[src/rtl/viterbi_pkg.sv]
// Shared constants and FSM state type for the K=7 Viterbi decoder traceback path.
package viterbi_pkg;

    localparam int VIT_K          = 7;
    localparam int VIT_NUM_STATES = 1 << (VIT_K - 1);
    localparam int VIT_STATE_W    = VIT_K - 1;
    localparam int VIT_TB_DEPTH   = 32;

    typedef enum logic [1:0] {
        IDLE   = 2'd0,
        TRACE  = 2'd1,
        OUTPUT = 2'd2
    } tb_state_t;

endpackage

[src/rtl/tb_lifo.sv]
// DEPTH x 1 decoded-bit buffer: written at ascending index during trace, read at descending index on output.
module tb_lifo #(
    parameter int DEPTH = 32,
    parameter int IDX_W = $clog2(DEPTH)
) (
    input  logic             clk,
    input  logic             push,
    input  logic [IDX_W-1:0] push_idx,
    input  logic             push_bit,
    input  logic [IDX_W-1:0] pop_idx,
    output logic             pop_bit
);

    // Contents are don't-care after reset; every slot is rewritten before it is read.
    logic [DEPTH-1:0] mem;

    always_ff @(posedge clk) begin
        if (push) begin
            mem[push_idx] <= push_bit;
        end
    end

    assign pop_bit = mem[pop_idx];

endmodule

[src/rtl/viterbi_traceback.sv]
// Viterbi traceback: walks DEPTH newest-first decision vectors back from start_state, emits bits oldest first.
// Optional VITERBI_TB_STATE_OUT_EN adds the end_state port (trellis state after the final accept).
module viterbi_traceback
    import viterbi_pkg::*;
#(
    parameter int NUM_STATES = VIT_NUM_STATES,
    parameter int STATE_W    = VIT_STATE_W,
    parameter int DEPTH      = VIT_TB_DEPTH
) (
    input  logic                  clk,
    input  logic                  rst,
    input  logic                  start,
    input  logic [STATE_W-1:0]    start_state,
    input  logic [NUM_STATES-1:0] dec,
    input  logic                  dec_valid,
    output logic                  dec_ready,
    output logic                  bit_out,
    output logic                  bit_valid,
    output logic                  block_done,
    output logic                  busy
`ifdef VITERBI_TB_STATE_OUT_EN
    ,
    output logic [STATE_W-1:0]    end_state
`endif
);

    localparam int CNT_W = $clog2(DEPTH) + 1;
    localparam int IDX_W = $clog2(DEPTH);

    tb_state_t          state;
    logic [STATE_W-1:0] s;
    logic [CNT_W-1:0]   cnt;
    logic               accept;
    logic               u;
    logic               pred_bit;
    logic [STATE_W-1:0] s_next;
    logic [IDX_W-1:0]   rd_idx;
    logic               lifo_bit;

    // Handshake: a vector moves on any cycle with dec_valid && dec_ready; dec_ready is high only in TRACE,
    // so dec_valid in any other state consumes nothing. There is no backpressure on the bit output.
    assign accept   = (state == TRACE) && dec_valid;
    assign u        = s[STATE_W-1];
    assign pred_bit = dec[s];
    assign s_next   = {s[STATE_W-2:0], pred_bit};

    // In OUTPUT, cnt holds the index currently on bit_out, so the next one to fetch sits one below.
    assign rd_idx = IDX_W'(cnt - CNT_W'(1));

    tb_lifo #(
        .DEPTH (DEPTH),
        .IDX_W (IDX_W)
    ) u_lifo (
        .clk      (clk),
        .push     (accept),
        .push_idx (cnt[IDX_W-1:0]),
        .push_bit (u),
        .pop_idx  (rd_idx),
        .pop_bit  (lifo_bit)
    );

    always_ff @(posedge clk) begin
        if (rst) begin
            state      <= IDLE;
            s          <= '0;
            cnt        <= '0;
            dec_ready  <= 1'b0;
            busy       <= 1'b0;
            bit_out    <= 1'b0;
            bit_valid  <= 1'b0;
            block_done <= 1'b0;
`ifdef VITERBI_TB_STATE_OUT_EN
            end_state  <= '0;
`endif
        end else begin
            case (state)
                IDLE: begin
                    if (start) begin
                        state     <= TRACE;
                        s         <= start_state;
                        cnt       <= '0;
                        busy      <= 1'b1;
                        dec_ready <= 1'b1;
                    end
                end
                TRACE: begin
                    if (accept) begin
                        s <= s_next;
                        // The newest-pushed bit is the first one out, so it bypasses the buffer.
                        if (cnt == CNT_W'(DEPTH - 1)) begin
                            state      <= OUTPUT;
                            dec_ready  <= 1'b0;
                            cnt        <= CNT_W'(DEPTH - 1);
                            bit_out    <= u;
                            bit_valid  <= 1'b1;
                            block_done <= (DEPTH == 1);
`ifdef VITERBI_TB_STATE_OUT_EN
                            end_state  <= s_next;
`endif
                        end else begin
                            cnt <= cnt + CNT_W'(1);
                        end
                    end
                end
                OUTPUT: begin
                    if (cnt == '0) begin
                        state      <= IDLE;
                        busy       <= 1'b0;
                        bit_out    <= 1'b0;
                        bit_valid  <= 1'b0;
                        block_done <= 1'b0;
                    end else begin
                        bit_out    <= lifo_bit;
                        block_done <= (cnt == CNT_W'(1));
                        cnt        <= cnt - CNT_W'(1);
                    end
                end
                default: begin
                    state <= IDLE;
                end
            endcase
        end
    end

endmodule

[config.mk]
export PLATFORM = ihp-sg13g2
export DESIGN_NAME = viterbi_traceback
export DESIGN_NICKNAME = d
export VERILOG_FILES = /design/src/rtl/viterbi_pkg.sv /design/src/rtl/tb_lifo.sv /design/src/rtl/viterbi_traceback.sv
export SDC_FILE = /design/constraint.sdc
export NUM_CORES = 1
export LEC_CHECK = 0
export BUFFER_PORTS_ARGS = -buffer_cell sg13g2_buf_4
export CAP_MARGIN = 5
export CORE_MARGIN = 20
export CORE_UTILIZATION = 51
export CTS_BUF_LIST = sg13g2_buf_8
export DETAILED_ROUTE_END_ITERATION = 10
export GPL_TIMING_DRIVEN = 0
export PLACE_DENSITY_LB_ADDON = 0.05
export SLEW_MARGIN = 20
export SYNTH_ARGS = -nofsm -noshare
export SYNTH_HDL_FRONTEND = slang
export SYNTH_HIERARCHICAL = 1
export SYNTH_SLANG_ARGS = --single-unit
[constraint.sdc]
create_clock -name clk -period 1.8 [get_ports clk]
set_clock_uncertainty 0.15 [all_clocks]
set_input_delay 0.18 -clock clk [delete_from_list [all_inputs] [get_ports clk]]
set_output_delay 0.18 -clock clk [all_outputs]
set_load 0.005 [all_outputs]
==> results.md, run 1 <==
- Drc violations: 0
- Skew-Pair Late Insertion Delay: 0.17 ns
- Synth top area share: 0.394
- Relative slew slack: 0.868
- R2r endpoint: s[0]$_SDFFE_PP0P_
- Initial core utilization: 0.540
- Die Width: 151 µm
- WL per Instance: around 26 µm
- Root Driver: buf_8
- Largest cells by area after synthesis: dfrbpq_1 (39%), mux4_1 (16%), mux2_1 (12%), nor2_1 (6.1%), buf_16 (2.9%)
- Critical Path RT: 1.70 ns
- Reg2Reg Setup Slack: 0.1 ns
- Max H-tree Level: 3
- Yosys warnings: 4
- DP Worst Slack: -0.287 ns
- Num tapcells: 0
- Critical Path Start Type: register
- Synthesized instance count: 325
- Maximum clock rate: 588 MHz
- Clock tree buffer depth: 2
- Syn_area_per_cell: around 19 µm²
- Nets: 559
- Post-synth top area cell: dfrbpq_1
- Max IR drop VDD: 4610 µV
- First-pass DRT Iterations: 4
- Worst Path Max Fanout: 8
- Total GRT Usage: 0.0768
- ANT nets after route: 0
- Final Hold Vio Count: 0
- Endpoints failing setup: 0
- Commonest cells post-synth: nor2_1 (53), dfrbpq_1 (51), mux2_1 (42), mux4_1 (27), nand2_1 (18)
- Post-Place Cell Area: between 7000 and 8000 µm²
- Primary FF master, synth: dfrbpq_1
- GPL Wtd Cong: 0.616
- Worst Path Arrival: 1.60 ns
- Num rows: 28
- Vias in the first global route: roughly 3000
- Worst setup margin: 0.0995 ns
- Core area: 11700 µm²
- WL final: 12800 µm
- Run status: finished clean
- Post-route minimum period: about 1.7 ns
- # clock sinks: 51
- Total leakage power: between 200 and 300 nW
- Number of synthesized register bits: 51
- CTS clk-pin slew, worst paths: 0.03 ns
- Least-Margin Pin Slew: about 0.33 ns
- Initial antenna violation count: 0
- Reg2reg path depth: 9
- Die height: between 150 and 200 µm
- First-pass GRT wire length: 20200 µm
- TritonCTS clock tree: built
- Hold Path Depth: 2
- Share of layout cells above drive strength 1: 0.246
- Num ports: 79
- Cell variety after synth: 35
- Largest net degree at the start of global routing: 9
- I/O Buffers: 77
- Total grt overflow: 0
- Layout Area Growth over Synthesis: 30.4%
- Max-fanout violation count: 0
- Overall die area: 22900 µm²
- Via Count: 2771
- N_diodes: 0
- Total CTS buffers: 9
- Final Max Tran Viols: 0
- Finished Cell Area: approximately 8300 µm²
- Critical setup path kind: reg -> reg
- Top-count cell post-synth: nor2_1
- Final period utilization: 0.945
- Post-synthesis cell area: 6340 µm²
- 1st-iter DRT viols: 153
- Average vias per placed instance: 5.68
- Fin util: 0.704
- Power density cells: roughly 340 nW/µm²
- Hold crit path type: in -> reg
- Post-DP HPWL: 10400 µm
- Critical path capture point type: register
- Hold Startpoint: rst
- Hold path endpoint: s[5]$_SDFFE_PP0P_
- Seq/Total Area, Yosys: 0.394
- R2r startpoint: s[2]$_SDFFE_PP0P_
- Max_cap viols: 0
-- worst max-delay path: stages (launching register included) --
cell and delay, ns:
dfrbpq_1 0.21, buf_16 0.09, buf_4 0.15, buf_16 0.10, buf_2 0.15, mux4_1 0.17
mux2_1 0.14, mux4_1 0.19, a221oi_1 0.14, a21oi_1 0.08
-- layer usage --
| metal | vias up | wire [µm] | global-route usage |
|---|---|---|---|
| Metal3 | 29 | 5630 | 0.120 |
| Metal4 | 0 | 99 | 0 |
| Metal5 | - | 0 | 0 |
| Metal2 | 1233 | 7120 | 0.196 |
| Metal1 | 1509 | - | - |
-- where the power goes --
part           total (W)  switching [W]  internal, W
registers        0.00160      0.0000170      0.00158
clock network   0.000654       0.000278     0.000376
logic           0.000524       0.000192     0.000332
-- layout make-up --
type,instances,area (µm²)
repair buffers,100,1310
clock buffers,9,212
tie cells,51,370
clock inverters,5,27.2
fillers,535,3470
flip-flops and latches,51,2500
inverters,9,50.8
multi-input cells,238,3350
plain buffers,25,443
-- state kept, by name, summed over array words and instances (netlist names) --
name,flops
cnt,6
s,6
bit_out,1
block_done,1
state,2
bit_valid,1
busy,1
dec_ready,1
u_lifo/mem,32
-- worst max path at each step --
stage	startpoint	end	slack (ns)	depth (start not counted)
6_report	s[2]$_SDFFE_PP0P_	s[0]$_SDFFE_PP0P_	0.1	9
5_1_grt	cnt[0]$_SDFFE_PP0P_	bit_out$_SDFFE_PP0P_	-0.002	12
4_1_cts	cnt[1]$_SDFFE_PP0P_	bit_out$_SDFFE_PP0P_	0.007	10
3_5_place_dp	s[2]$_SDFFE_PP0P_	s[0]$_SDFFE_PP0P_	-0.29	9
3_3_place_gp	cnt[2]$_SDFFE_PP0P_	bit_out$_SDFFE_PP0P_	0.09	8
2_1_floorplan	cnt[0]$_SDFFE_PP0P_	bit_out$_SDFFE_PP0P_	0.37	9
-- per-stage QoR --
step                setup TNS, ns  hold slack, ns  total power (W)  std cells
finish                          0          0.0249          0.00278        488
global route             -0.00243          0.0197          0.00288        488
CTS                             0          0.0163          0.00279        487
detailed placement         -0.335           0.152          0.00212        468
global placement                0           0.143          0.00210        451
floorplan                       0           0.135          0.00196        374
-- kinds of logic after synthesis --
logic type	synth area share
mux	0.283
flops	0.394
xor+xnor	0.00687
buf+inv	0.0776
other cells	0.00229
simple gates	0.169
compound gates	0.0676
-- repair_timing --
item,in CTS,in global routing
hold buffers,0,0
pin swaps,3,4
setup buffers,5,1
gates cloned,0,0
endpoints found under the setup margin,2,1
gates resized for setup,6,10
-- placed cells by master, fill, tap and decap left out, drive strengths merged --
master / count
a22oi: 5
a21oi: 18
nand3: 8
dfrbpq: 51
nand2b: 9
nand3b: 4
or2: 2
o21ai: 9
a21o: 4
and3: 2
and2: 4
nand2: 19
or4: 1
tiehi: 51
xnor2: 3
nor3: 12
nor2: 53
nor2b: 7
mux4: 27
buf: 134
nor4: 1
a221oi: 5
mux2: 42
inv: 14
nand4: 1
or3: 2
Power figures use the tool's default switching activity.
==> run 2, diff against run 1 <==
--- a/config.mk
+++ b/config.mk
@@ -5,6 +5,7 @@
 export SDC_FILE = /design/constraint.sdc
 export NUM_CORES = 1
 export LEC_CHECK = 0
+export ABC_AREA = 1
 export BUFFER_PORTS_ARGS = -buffer_cell sg13g2_buf_4
 export CAP_MARGIN = 5
 export CORE_MARGIN = 20
==> results.md, run 2 <==
- Overall die area: around 24000 µm²
- Power density cells: 368 nW/µm²
- CTS clk-pin slew, worst paths: 0.03 ns
- Max-fanout violation count: 0
- Post-route minimum period: approximately 1.7 ns
- WL per Instance: 22.7 µm
- Top reg by flops: u_lifo/mem
- Relative slew slack: 0.854
- GPL Wtd Cong: 0.559
- Layout Area Growth over Synthesis: 30.3%
- Total GRT Usage: 0.0935
- Hold crit path type: in -> reg
- Root Driver: buf_8
- Largest cells by area after synthesis: dfrbpq_1 (38%), nand2_1 (16%), nand3_1 (8.3%), o21ai_1 (7.4%), nand2b_1 (4.1%)
- 1st-iter DRT viols: 238
- Crit-path slowest cell: dfrbpq_2
- Final Max Tran Viols: 0
- Nets: around 800
- TritonCTS clock tree: built
- Seq/Total Area, Yosys: 0.376
- Post-synth top area cell: dfrbpq_1
- Num ports: 79
- ANT nets after route: 0
- Final Hold Vio Count: 0
- Max H-tree Level: 3
- Top-count cell post-synth: nand2_1
- Commonest cells post-synth: nand2_1 (145), nand3_1 (61), o21ai_1 (54), dfrbpq_1 (51), inv_1 (47)
- Average vias per placed instance: 5.65
- Fin util: 0.694
- Post-synthesis cell area: 6640 µm²
- Unrepaired setup endpoints after global routing: true
- First-pass GRT wire length: between 20000 and 30000 µm
- Initial antenna violation count: 0
- Drc violations: 0
- Core area: 12500 µm²
- Syn_area_per_cell: 12.4 µm²
- Commonest non-fill, non-tap cell in the layout: nand2_1
- CP delay by family, top: simple AND/OR/NAND/NOR gates
- Final hold slack: 0.0688 ns
- Critical path capture point type: register
- Max IR drop VDD: 5200 µV
- DP Worst Slack: -0.337 ns
- Setup TNS: 0 ns
- Tot Pwr: 0.00319 W
- Endpoints failing setup: 0
- Via Count: approximately 4000
- CP Buf/Inv Count: 3
- Critical Path RT: 1.70 ns
- N_diodes: 0
- Share of layout cells above drive strength 1: 0.211
- Run status: finished clean
- Synthesized instance count: 536
- Initial core utilization: 0.533
- Least-Margin Pin Slew: 0.365 ns
- Synth top area share: 0.376
- Total grt overflow: 0
- Crit path cell chain: buf_8 > xnor2_1 > buf_8 > buf_1 > nor2_1 > nor2b_1 > nand2_1 > nand3_1 > nand3_1 > nand2_1 > nand2_1 > nand2_2 > a22oi_1 > a21oi_1
- Total CTS buffers: 9
- I/O Buffers: 78
- Final period utilization: 0.955
- Vias in the first global route: between 3000 and 4000
- WL final: 16000 µm
- Worst path max stage delay: about 0.2 ns
- First-pass DRT Iterations: 4
- Skew-Pair Late Insertion Delay: 0.18 ns
- Die Width: 154 µm
- Critical setup path kind: reg -> reg
- Clock tree buffer depth: 2
- Post-DP HPWL: 12700 µm
- Most frequent cells in the layout: nand2_1 (144), buf_4 (80), nand3_1 (61)
- Max reg flops: 32
- Maximum clock rate: roughly 580 MHz
- Most common cell on crit path: nand2_1
- Total leakage power: roughly 280 nW
- Cell variety after synth: 28
- Largest registers: u_lifo/mem x32, cnt x6, s x6
- Num tapcells: 0
- Num rows: 29
- Primary FF master, synth: dfrbpq_1
- Die height: 154 µm
- Worst setup margin: 0.0817 ns
- Max_cap viols: 0
- Critical Path Start Type: register
- Largest net degree at the start of global routing: 9
- Worst Path Max Fanout: 8
- Number of synthesized register bits: 51
- # clock sinks: 51
- Worst Path Arrival: 1.62 ns
- Yosys warnings: 4
==> run 2: path summary, 6_finish.rpt <==
kind / startpoint / end / slack [ns] / cells past startpoint
setup / recovery: cnt[0]$_SDFFE_PP0P_ / bit_out$_SDFFE_PP0P_ / 0.08 / 14
hold / removal: rst / cnt[1]$_SDFFE_PP0P_ / 0.07 / 4
setup reg to reg: cnt[0]$_SDFFE_PP0P_ / bit_out$_SDFFE_PP0P_ / 0.08 / 14
hold reg to reg: u_lifo/mem[14]$_DFFE_PP_ / u_lifo/mem[14]$_DFFE_PP_ / 0.14 / 2
==> run 2: per-stage QoR <==
step                      cell area (µm²)  cells
final                                8650    706
after global routing                 8650    706
after CTS                            8600    704
after detailed placement             8300    687
after global placement               8130    663
after floorplan                      7000    585
==> run 2: timing repair <==
action	in CTS	in global routing
pin swaps	1	3
gates cloned	0	0
hold buffers	0	0
setup buffers	3	2
gates resized for setup	9	7
setup endpoints to repair	1	8
==> run 2: worst reg2reg max path, delay by kind of cell (launching register included) <==
kind                   cells  stage delay (ns)
buffers and inverters      3             0.41
AND/OR/NAND/NOR            8             0.52
AO/OA/AOI/OAI              2             0.15
flip-flops                 1             0.20
XOR/XNOR                   1             0.16
==> run 2: cell type report <==
type / instances / area, µm²
fillers: 663 / 3820
tie cells: 51 / 370
repair buffers: 107 / 1410
clock buffers: 9 / 212
clock inverters: 5 / 27.2
inverters: 63 / 386
plain buffers: 19 / 203
multi-input cells: 401 / 3540
flip-flops and latches: 51 / 2500
==> run 2: report_power, final <==
group,internal [W],total (W),switching (W)
Combinational,0.000377,0.000846,0.000469
Sequential,0.00162,0.00166,0.0000422
Clock,0.000377,0.000676,0.000299
==> run 2: cells by family (layout without fill, tap and decap cells) <==
| group | after synthesis | count (layout) | synth area share |
|---|---|---|---|
| AOI/OAI and AO/OA | 89 | 89 | 0.126 |
| and+or+nand+nor | 308 | 308 | 0.398 |
| DFF | 51 | 51 | 0.376 |
| buffers and inverters | 82 | 203 | 0.0888 |
| xor gates and xnor gates | 4 | 4 | 0.00874 |
| other | 2 | 51 | 0.00219 |
==> run 2: routing by layer <==
| layer | track usage | up-vias | wire (µm) |
|---|---|---|---|
| Metal3 | 0.146 | 118 | 7040 |
| Metal4 | 0.000581 | 4 | 706 |
| Metal1 | - | 2069 | - |
| Metal5 | 0 | - | 34 |
| Metal2 | 0.239 | 1795 | 8230 |
==> run 3, diff against run 2 <==
--- a/config.mk
+++ b/config.mk
@@ -13,7 +13,9 @@
 export CTS_BUF_LIST = sg13g2_buf_8
 export DETAILED_ROUTE_END_ITERATION = 10
 export GPL_TIMING_DRIVEN = 0
+export MAX_ROUTING_LAYER = Metal4
 export PLACE_DENSITY_LB_ADDON = 0.05
+export SKIP_LAST_GASP = 1
 export SLEW_MARGIN = 20
 export SYNTH_ARGS = -nofsm -noshare
 export SYNTH_HDL_FRONTEND = slang
==> results.md, run 3 (synthesis results as in run 2) <==
- WL Metal2: approximately 8400 µm
- Post-Place Cell Area: slightly above 8000 µm²
- Num tapcells: 0
- Via Count: 3923
- Most frequent cells in the layout: nand2_1 (144), buf_4 (80), nand3_1 (61)
- Total leakage power: around 280 nW
- Top reg by flops: u_lifo/mem
- Post-route minimum period: 1.73 ns
- Commonest non-fill, non-tap cell in the layout: nand2_1
- Die height: 154 µm
- # clock sinks: 51
- Initial antenna violation count: 0
- CTS clk-pin slew, worst paths: 0.03 ns
- GPL Wtd Cong: 0.699
- Critical path capture point type: register
- Total CTS buffers: 9
- Largest registers: u_lifo/mem x32, cnt x6, s x6
- WL final: approximately 16000 µm
- Average vias per placed instance: 5.56
- Die Width: 154 µm
- Placed cells: 687
- N_diodes: 0
- Unrepaired setup endpoints after global routing: true
- Maximum clock rate: 578 MHz
- Root Driver: buf_8
- Clock tree buffer depth: 2
- Finished Cell Area: 8640 µm²
- Core area: around 12000 µm²
- Switch Pwr: a little over 0.0008 W
- Endpoints failing setup: 0
- Share of layout cells above drive strength 1: 0.211
- Num ports: 79
- Hold_buf cts: 0
- Final period utilization: 0.961
- Critical Path RT: 1.70 ns
- Max reg flops: 32
- ANT nets after route: 0
- Skew-Pair Late Insertion Delay: between 0.15 and 0.2 ns
- Sw Ratio: 0.255
- Max H-tree Level: 3
- Worst Path Max Fanout: 8
- Hold crit path type: in -> reg
- Clock group share of total power: 0.213
- Max IR drop VDD: 5210 µV
- Worst Path Arrival: 1.63 ns
- Fin util: 0.693
- First-pass DRT Iterations: 5
- Fillers: 666
- Post-DP HPWL: 12700 µm
- Total grt overflow: 0
- Vias in the first global route: about 4000
- Sequential share of power: 0.523
- Layout Area Growth over Synthesis: 30.1%
- First-pass GRT wire length: 25300 µm
- TritonCTS clock tree: built
- Overall die area: between 20000 and 25000 µm²
- Largest net degree at the start of global routing: 9
- Total GRT Usage: 0.130
- Relative slew slack: 0.861
- DR WL Metal3: 7100 µm
- Power density cells: 368 nW/µm²
- Least-Margin Pin Slew: 0.349 ns
- Initial core utilization: 0.533
- Drc violations: 0
- Max-fanout violation count: 0
- Nets: 777
- Post-route insts no fill: 706
- I/O Buffers: 78
- Int Pwr: 0.00237 W
- 1st-iter DRT viols: 226
- Critical Path Start Type: register
- Metal4 Routed Length: 493 µm
- Num rows: 29
- Critical setup path kind: reg -> reg
- Final Hold Vio Count: 0
- Final Max Tran Viols: 0
- Comb power frac: 0.264
- Max_cap viols: 0
- Reg2Reg Setup Slack: 0.07 ns
- WL per Instance: 22.6 µm
- Run status: finished clean
run 3: changes by cell type in the layout (fill, tap and decap cells not counted):
cell,previous run,this run
buf_8,15,14
buf_2,10,11
run 3: per-stage QoR:
step	setup TNS, ns	setup slack [ns]	hold WS [ns]	power [W]
after CTS	0	0.00944	0.0632	0.00317
final	0	0.0703	0.0705	0.00318
after global placement	-0.0750	-0.0750	0.127	0.00241
after global routing	-0.0580	-0.0580	0.0612	0.00332
after detailed placement	-0.337	-0.337	0.132	0.00246
after floorplan	0	0.320	0.116	0.00218
run 3: what timing repair did:
action | CTS | global route
setup buffers | 3 | 2
resized for setup | 9 | 5
endpoints found under the setup margin | 1 | 8
pin swaps | 1 | 3
run 3: per-layer routing:
metal / up-vias / track usage / part of all wire
Metal1: 2069 / - / -
Metal2: 1754 / 0.239 / 0.53
Metal3: 100 / 0.146 / 0.44
Metal4: 0 / 0.000581 / 0.031
Metal5: - / - / 0
run 3: worst paths after layout:
check | startpoint | end | cells after the start
min reg2reg | u_lifo/mem[23]$_DFFE_PP_ | u_lifo/mem[23]$_DFFE_PP_ | 2
min | rst | cnt[1]$_SDFFE_PP0P_ | 4
max reg2reg | cnt[0]$_SDFFE_PP0P_ | bit_out$_SDFFE_PP0P_ | 14
max | cnt[0]$_SDFFE_PP0P_ | bit_out$_SDFFE_PP0P_ | 14
run 3: worst max-delay path, cell delays in order (launching register included):
cell,delay [ns]
dfrbpq_2,0.20
buf_8,0.09
xnor2_1,0.16
buf_8,0.13
buf_1,0.20
nor2_1,0.08
nor2b_1,0.06
nand2_1,0.06
nand3_1,0.06
nand3_1,0.09
nand2_1,0.06
nand2_1,0.06
nand2_2,0.05
a22oi_1,0.06
a21oi_1,0.09
run 3: area by class of cell:
type | count | area [µm²] | share of cell area
Buffer | 19 | 203 | 0.0235
Clock buffer | 9 | 212 | 0.0246
Clock inverter | 5 | 27.2 | 0.00315
Inverter | 63 | 386 | 0.0447
Multi-Input combinational cell | 401 | 3540 | 0.410
Sequential cell | 51 | 2500 | 0.290
Tie cell | 51 | 370 | 0.0428
Timing Repair Buffer | 107 | 1390 | 0.161
run 3: power groups by stage:
stage | combinational [W] | clock [W] | sequential [W]
floorplan | 0.000515 | 0 | 0.00167
global placement | 0.000731 | 0 | 0.00168
detailed placement | 0.000782 | 0 | 0.00168
CTS | 0.000814 | 0.000690 | 0.00166
global route | 0.000918 | 0.000733 | 0.00167
finish | 0.000838 | 0.000677 | 0.00166
